**src/rtl/sram_arbiter.sv**
```systemverilog
// Two-port round-robin arbiter in front of sram_ctrl; port 1 may hold the bus for up to BURST_LEN grants.
// Define SRAM_ARB_FIXED_PRIO_EN to make port 0 win every tie and drop the burst counter.
module sram_arbiter #(
    parameter int ADDR_W    = 32,
    parameter int BURST_LEN = 4
) (
    input  logic              clk,
    input  logic              rst,
    input  logic              m0_req_i,
    input  logic              m1_req_i,
    input  logic              m0_write_i,
    input  logic              m1_write_i,
    input  logic [ADDR_W-1:0] m0_addr_i,
    input  logic [ADDR_W-1:0] m1_addr_i,
    input  logic [3:0]        m0_byteSelect_i,
    input  logic [3:0]        m1_byteSelect_i,
    input  logic [31:0]       m0_dataSave_i,
    input  logic [31:0]       m1_dataSave_i,
    output logic              m0_ack_o,
    output logic              m1_ack_o,
    output logic              m0_busy_o,
    output logic              m1_busy_o,
    output logic [31:0]       m0_dataLoad_o,
    output logic [31:0]       m1_dataLoad_o,
    output logic              enable_o,
    output logic              readEnable_o,
    output logic [ADDR_W-1:0] addr_o,
    output logic [3:0]        byteSelect_o,
    output logic [31:0]       dataSave_o,
    input  logic [31:0]       dataLoad_i,
    input  logic              busy_i
);

    typedef enum logic [1:0] {IDLE = 2'd0, GNT0 = 2'd1, GNT1 = 2'd2} state_t;

    state_t            state_reg, state_next;
    logic              write_reg;
    logic [ADDR_W-1:0] addr_reg;
    logic [3:0]        byte_sel_reg;
    logic [31:0]       data_save_reg;
    logic              win_valid, win_port;

    logic [1:0]        req_vec, write_vec, ack_vec;
    logic [ADDR_W-1:0] addr_arr      [2];
    logic [3:0]        byte_sel_arr  [2];
    logic [31:0]       data_save_arr [2];
    logic [31:0]       data_load_arr [2];

    assign req_vec          = {m1_req_i, m0_req_i};
    assign write_vec        = {m1_write_i, m0_write_i};
    assign addr_arr[0]      = m0_addr_i;
    assign addr_arr[1]      = m1_addr_i;
    assign byte_sel_arr[0]  = m0_byteSelect_i;
    assign byte_sel_arr[1]  = m1_byteSelect_i;
    assign data_save_arr[0] = m0_dataSave_i;
    assign data_save_arr[1] = m1_dataSave_i;

`ifndef SRAM_ARB_FIXED_PRIO_EN
    localparam logic [3:0] BURST_LEN_C = 4'(BURST_LEN);
    logic       last_reg;
    logic [3:0] burst_cnt_reg;
`endif

    always_comb begin
        win_valid = |req_vec;
        win_port  = 1'b0;
        if (&req_vec) begin
`ifdef SRAM_ARB_FIXED_PRIO_EN
            win_port = 1'b0;
`else
            // burst_cnt is zero only straight after reset, where port 0 takes the first tie
            if (last_reg && (burst_cnt_reg != 4'd0) && (burst_cnt_reg < BURST_LEN_C))
                win_port = 1'b1;
            else
                win_port = ~last_reg;
`endif
        end else begin
            win_port = req_vec[1];
        end
    end

    always_ff @(posedge clk) begin
        if (rst) state_reg <= IDLE;
        else     state_reg <= state_next;
    end

    always_comb begin
        state_next = state_reg;
        case (state_reg)
            IDLE:       if (win_valid) state_next = win_port ? GNT1 : GNT0;
            GNT0, GNT1: if (!busy_i)   state_next = IDLE;
            default:    state_next = IDLE;
        endcase
    end

    always_ff @(posedge clk) begin
        if (rst) begin
            write_reg     <= 1'b0;
            addr_reg      <= '0;
            byte_sel_reg  <= 4'd0;
            data_save_reg <= 32'd0;
`ifndef SRAM_ARB_FIXED_PRIO_EN
            last_reg      <= 1'b1;
            burst_cnt_reg <= 4'd0;
`endif
        end else if (state_reg == IDLE && win_valid) begin
            write_reg     <= write_vec[win_port];
            addr_reg      <= addr_arr[win_port];
            byte_sel_reg  <= byte_sel_arr[win_port];
            data_save_reg <= data_save_arr[win_port];
`ifndef SRAM_ARB_FIXED_PRIO_EN
            last_reg      <= win_port;
            if (!win_port)                  burst_cnt_reg <= 4'd0;
            else if (burst_cnt_reg != 4'hF) burst_cnt_reg <= burst_cnt_reg + 4'd1;
`endif
        end
    end

    always_comb begin
        enable_o     = (state_reg == GNT0) || (state_reg == GNT1);
        readEnable_o = enable_o && !write_reg;
    end

    generate
        for (genvar gi = 0; gi < 2; gi++) begin : g_port
            localparam state_t GNT_ST = (gi == 0) ? GNT0 : GNT1;
            assign ack_vec[gi]       = (state_reg == GNT_ST) && !busy_i;
            assign data_load_arr[gi] = ack_vec[gi] ? dataLoad_i : 32'd0;
        end
    endgenerate

    assign m0_ack_o      = ack_vec[0];
    assign m1_ack_o      = ack_vec[1];
    assign m0_busy_o     = m0_req_i & ~ack_vec[0];
    assign m1_busy_o     = m1_req_i & ~ack_vec[1];
    assign m0_dataLoad_o = data_load_arr[0];
    assign m1_dataLoad_o = data_load_arr[1];
    assign addr_o        = addr_reg;
    assign byteSelect_o  = byte_sel_reg;
    assign dataSave_o    = data_save_reg;

endmodule

```
**config.mk**
```make
export PLATFORM = ihp-sg13g2
export DESIGN_NAME = sram_arbiter
export DESIGN_NICKNAME = d
export VERILOG_FILES = /design/src/rtl/sram_arbiter.sv
export SDC_FILE = /design/constraint.sdc
export NUM_CORES = 1
export LEC_CHECK = 0
export ABC_CLOCK_PERIOD_IN_PS = 1500
export BUFFER_PORTS_ARGS = -buffer_cell sg13g2_buf_2
export CORE_ASPECT_RATIO = 1.1
export CORE_MARGIN = 20
export CORE_UTILIZATION = 30
export CTS_BUF_LIST = sg13g2_buf_16
export CTS_CLUSTER_SIZE = 7
export DETAILED_ROUTE_END_ITERATION = 12
export PLACE_DENSITY = 0.63
export SLEW_MARGIN = 0
export SYNTH_ARGS = -nofsm -noshare
export SYNTH_HDL_FRONTEND = slang
export SYNTH_SLANG_ARGS = --single-unit
```
**constraint.sdc**
```tcl
create_clock -name clk -period 1.5 [get_ports clk]
set_clock_uncertainty 0.05 [all_clocks]
set_input_delay 0.15 -clock clk [delete_from_list [all_inputs] [get_ports clk]]
set_output_delay 0.15 -clock clk [all_outputs]
set_load 0.05 [all_outputs]
```
==> results.cfg <==
[layout]
nFillCells = 1899
diodes = 0
drive_above_1_share = 0.389
final_util = 0.449
syn_to_final_growth_pct = 46.4
nets = 1241
fin_area_sq_um = 13700

[clock_network]
htreeDepth = 4
postCtsSetupRepairBufs = 0
clock_path_buffers = 2
clk_latency_ns = 0.23
cts_root_buf = buf_16
cts_buffers = 17
cts_tree = done
cts.sinks = 76
path_clk_slew_ns = 0.03

[detailed_routing]
drt_iter0_drc = 284
drc_errors = 0
routedWlPerCell_um = 27.1
viasPerCell = 5.26
wl_um = 28900
wl_metal2_um = 14800
drtPass1Iterations = 4
route.metal3.wl_um = 13600
vias = 5615
highest_layer = Metal5
wl_metal4_um = 489
ant_nets = 0

[worst_setup_path]
critPathLaunchType = flip-flop
crit_arrival_ns = 1.38
cp.required_ns = 1.52
crit_family = buffers and inverters
cpMostUsedCell = buf_1
cp-end-kind = flip-flop
crit_chain = or2_2 -> a21o_2 -> buf_8 -> buf_2 -> buf_1 -> buf_1 -> a21oi_1 -> a221oi_1
path_buf_inv = 4
critPathKind = flip-flop to flip-flop
crit_fanout = 8
critPathMaxStageDelay_ns = 0.24
cp_slowest_cell = dfrbpq_1

[global_route]
grt-ovfl-total = 0
grt_pass1_wl_um = 41300
track_usage = 0.0786
grt_antenna_before_repair = 0
grt_max_degree = 17
grt_pass1_vias = 5777

[power]
vdd.ir_drop.worst_uv = 11200
power.density_nw_per_um2 = 547
p_total_mw = 7.48
leakage_nw = 1140

[synthesis]
seq_area_frac_synth = 0.398
synth_common_cells = and2_1 (134), dfrbpq_1 (76), inv_1 (75), a221oi_1 (72), o21ai_1 (71)
yosysTopAreaCellShare = 0.398
synth_cells = 602
synth_largest_area_cell = dfrbpq_1
ys.flop_type = dfrbpq_1
yosysMostFrequentCell = and2_1
yosys_warnings = 1
synthesis.area_sq_um = 9350
syn_area_per_cell_sq_um = 15.5
synth-seq-cells = 76
yosys-top-cells-area = dfrbpq_1 (40%), and2_1 (13%), a221oi_1 (11%), a21oi_2 (7.1%), o21ai_1 (6.9%)
synth_cell_types = 25

[floorplanning]
core_sq_um = 30500
start_util = 0.307
tap_cells = 0
num_rows = 48
die_area_sq_um = 46900
fp.dieW_um = 208
ios = 313
fp.dieH_um = 225

[min_path]
hold_class = input pin to flip-flop

[placement]
port_buffers = 312
gp_congestion = 0.568
place_area_sq_um = 12500
place.detailed.hpwl_um = 24300

[timing]
hold_viol_final = 0
final_max_slew_viol_count = 0
period_needed_ns = 1.36
rsz0062_at_grt = no
final-setup-viol-count = 0
slew_headroom = 0.871
min_period_over_period = 0.905
max_freq_mhz = 736
fin_tns_setup_ns = 0
whs_ns = 0.0644
worst_slew_pin_slew_ns = 0.322
drv_fanout = 1

[run_status]
status = finished with violations
failed_checks = fanout limit

[flow_run]
maxCapViolCount = 0
-- report_power, final --
group	switching, mW	total [mW]	internal, mW
Combinational	1.27	1.96	0.695
Sequential	0.0958	3.19	3.09
Clock	0.691	2.33	1.64
-- tightest hold or removal path, cell delays in order --
cell,delay [ns]
buf_2,0.06
o21ai_1,0.04
a221oi_1,0.06
-- routing by layer --
metal   vias to the layer above  GRT usage
Metal3                       69      0.132
Metal1                     2977          -
Metal2                     2567      0.187
Metal5                        -          0
Metal4                        2          0
-- logic make-up (layout without fill, tap and decap cells) --
kind of cell	Yosys count	after routing	synth area share
AO/OA/AOI/OAI	218	218	0.281
XOR/XNOR	1	1	0.00155
buffers and inverters	144	535	0.162
flip-flops	76	76	0.398
other	1	76	0.000777
AND/OR/NAND/NOR	162	162	0.157
-- worst paths after layout --
check	from	end	slack [ns]	cells past startpoint
hold reg to reg	byteSelect_o[1]	byteSelect_o[1]	0.25	2
hold / removal	m0_addr_i[28]	addr_o[28]	0.06	3
setup reg to reg	burst_cnt_reg[0]	dataSave_o[20]	0.14	8
setup / recovery	burst_cnt_reg[0]	dataSave_o[20]	0.14	8
-- cells in the final DEF, fill, tap and decap left out, drive strengths merged --
master and instances:
nand3 7, tiehi 76, nand2b 1, dfrbpq 76
nor2b 2, buf 436, inv 79, o21ai 71
or2 2, a221oi 72, nor3 2, and2 134
nor2 4, nand2 7, a21oi 74, a21o 1
nand4 3, xor2 1, dlygate4sd3 20
-- layout make-up --
class                           instances  area (sq um)  area share
Tie cell                               76           552      0.0403
Inverter                               75           408      0.0298
Clock inverter                          4          21.8     0.00159
Multi-Input combinational cell        381          4100       0.300
Timing Repair Buffer                  439          4100       0.300
Clock buffer                           17           771      0.0564
Sequential cell                        76          3730       0.272
-- metrics by stage --
step / instances / worst slack, ns
2_1_floorplan: 677 / 0.351
3_3_place_gp: 1026 / 0.254
3_5_place_dp: 1027 / 0.165
4_1_cts: 1048 / 0.00449
5_1_grt: 1068 / 0.000903
6_report: 1068 / 0.142
-- what timing repair did --
item                                    4_1_cts  5_1_grt
hold buffers                                  0       20
endpoints found under the setup margin        0       59
endpoints found under the hold margin         0       20
resized for setup                             0       12
Power figures use the tool's default switching activity.
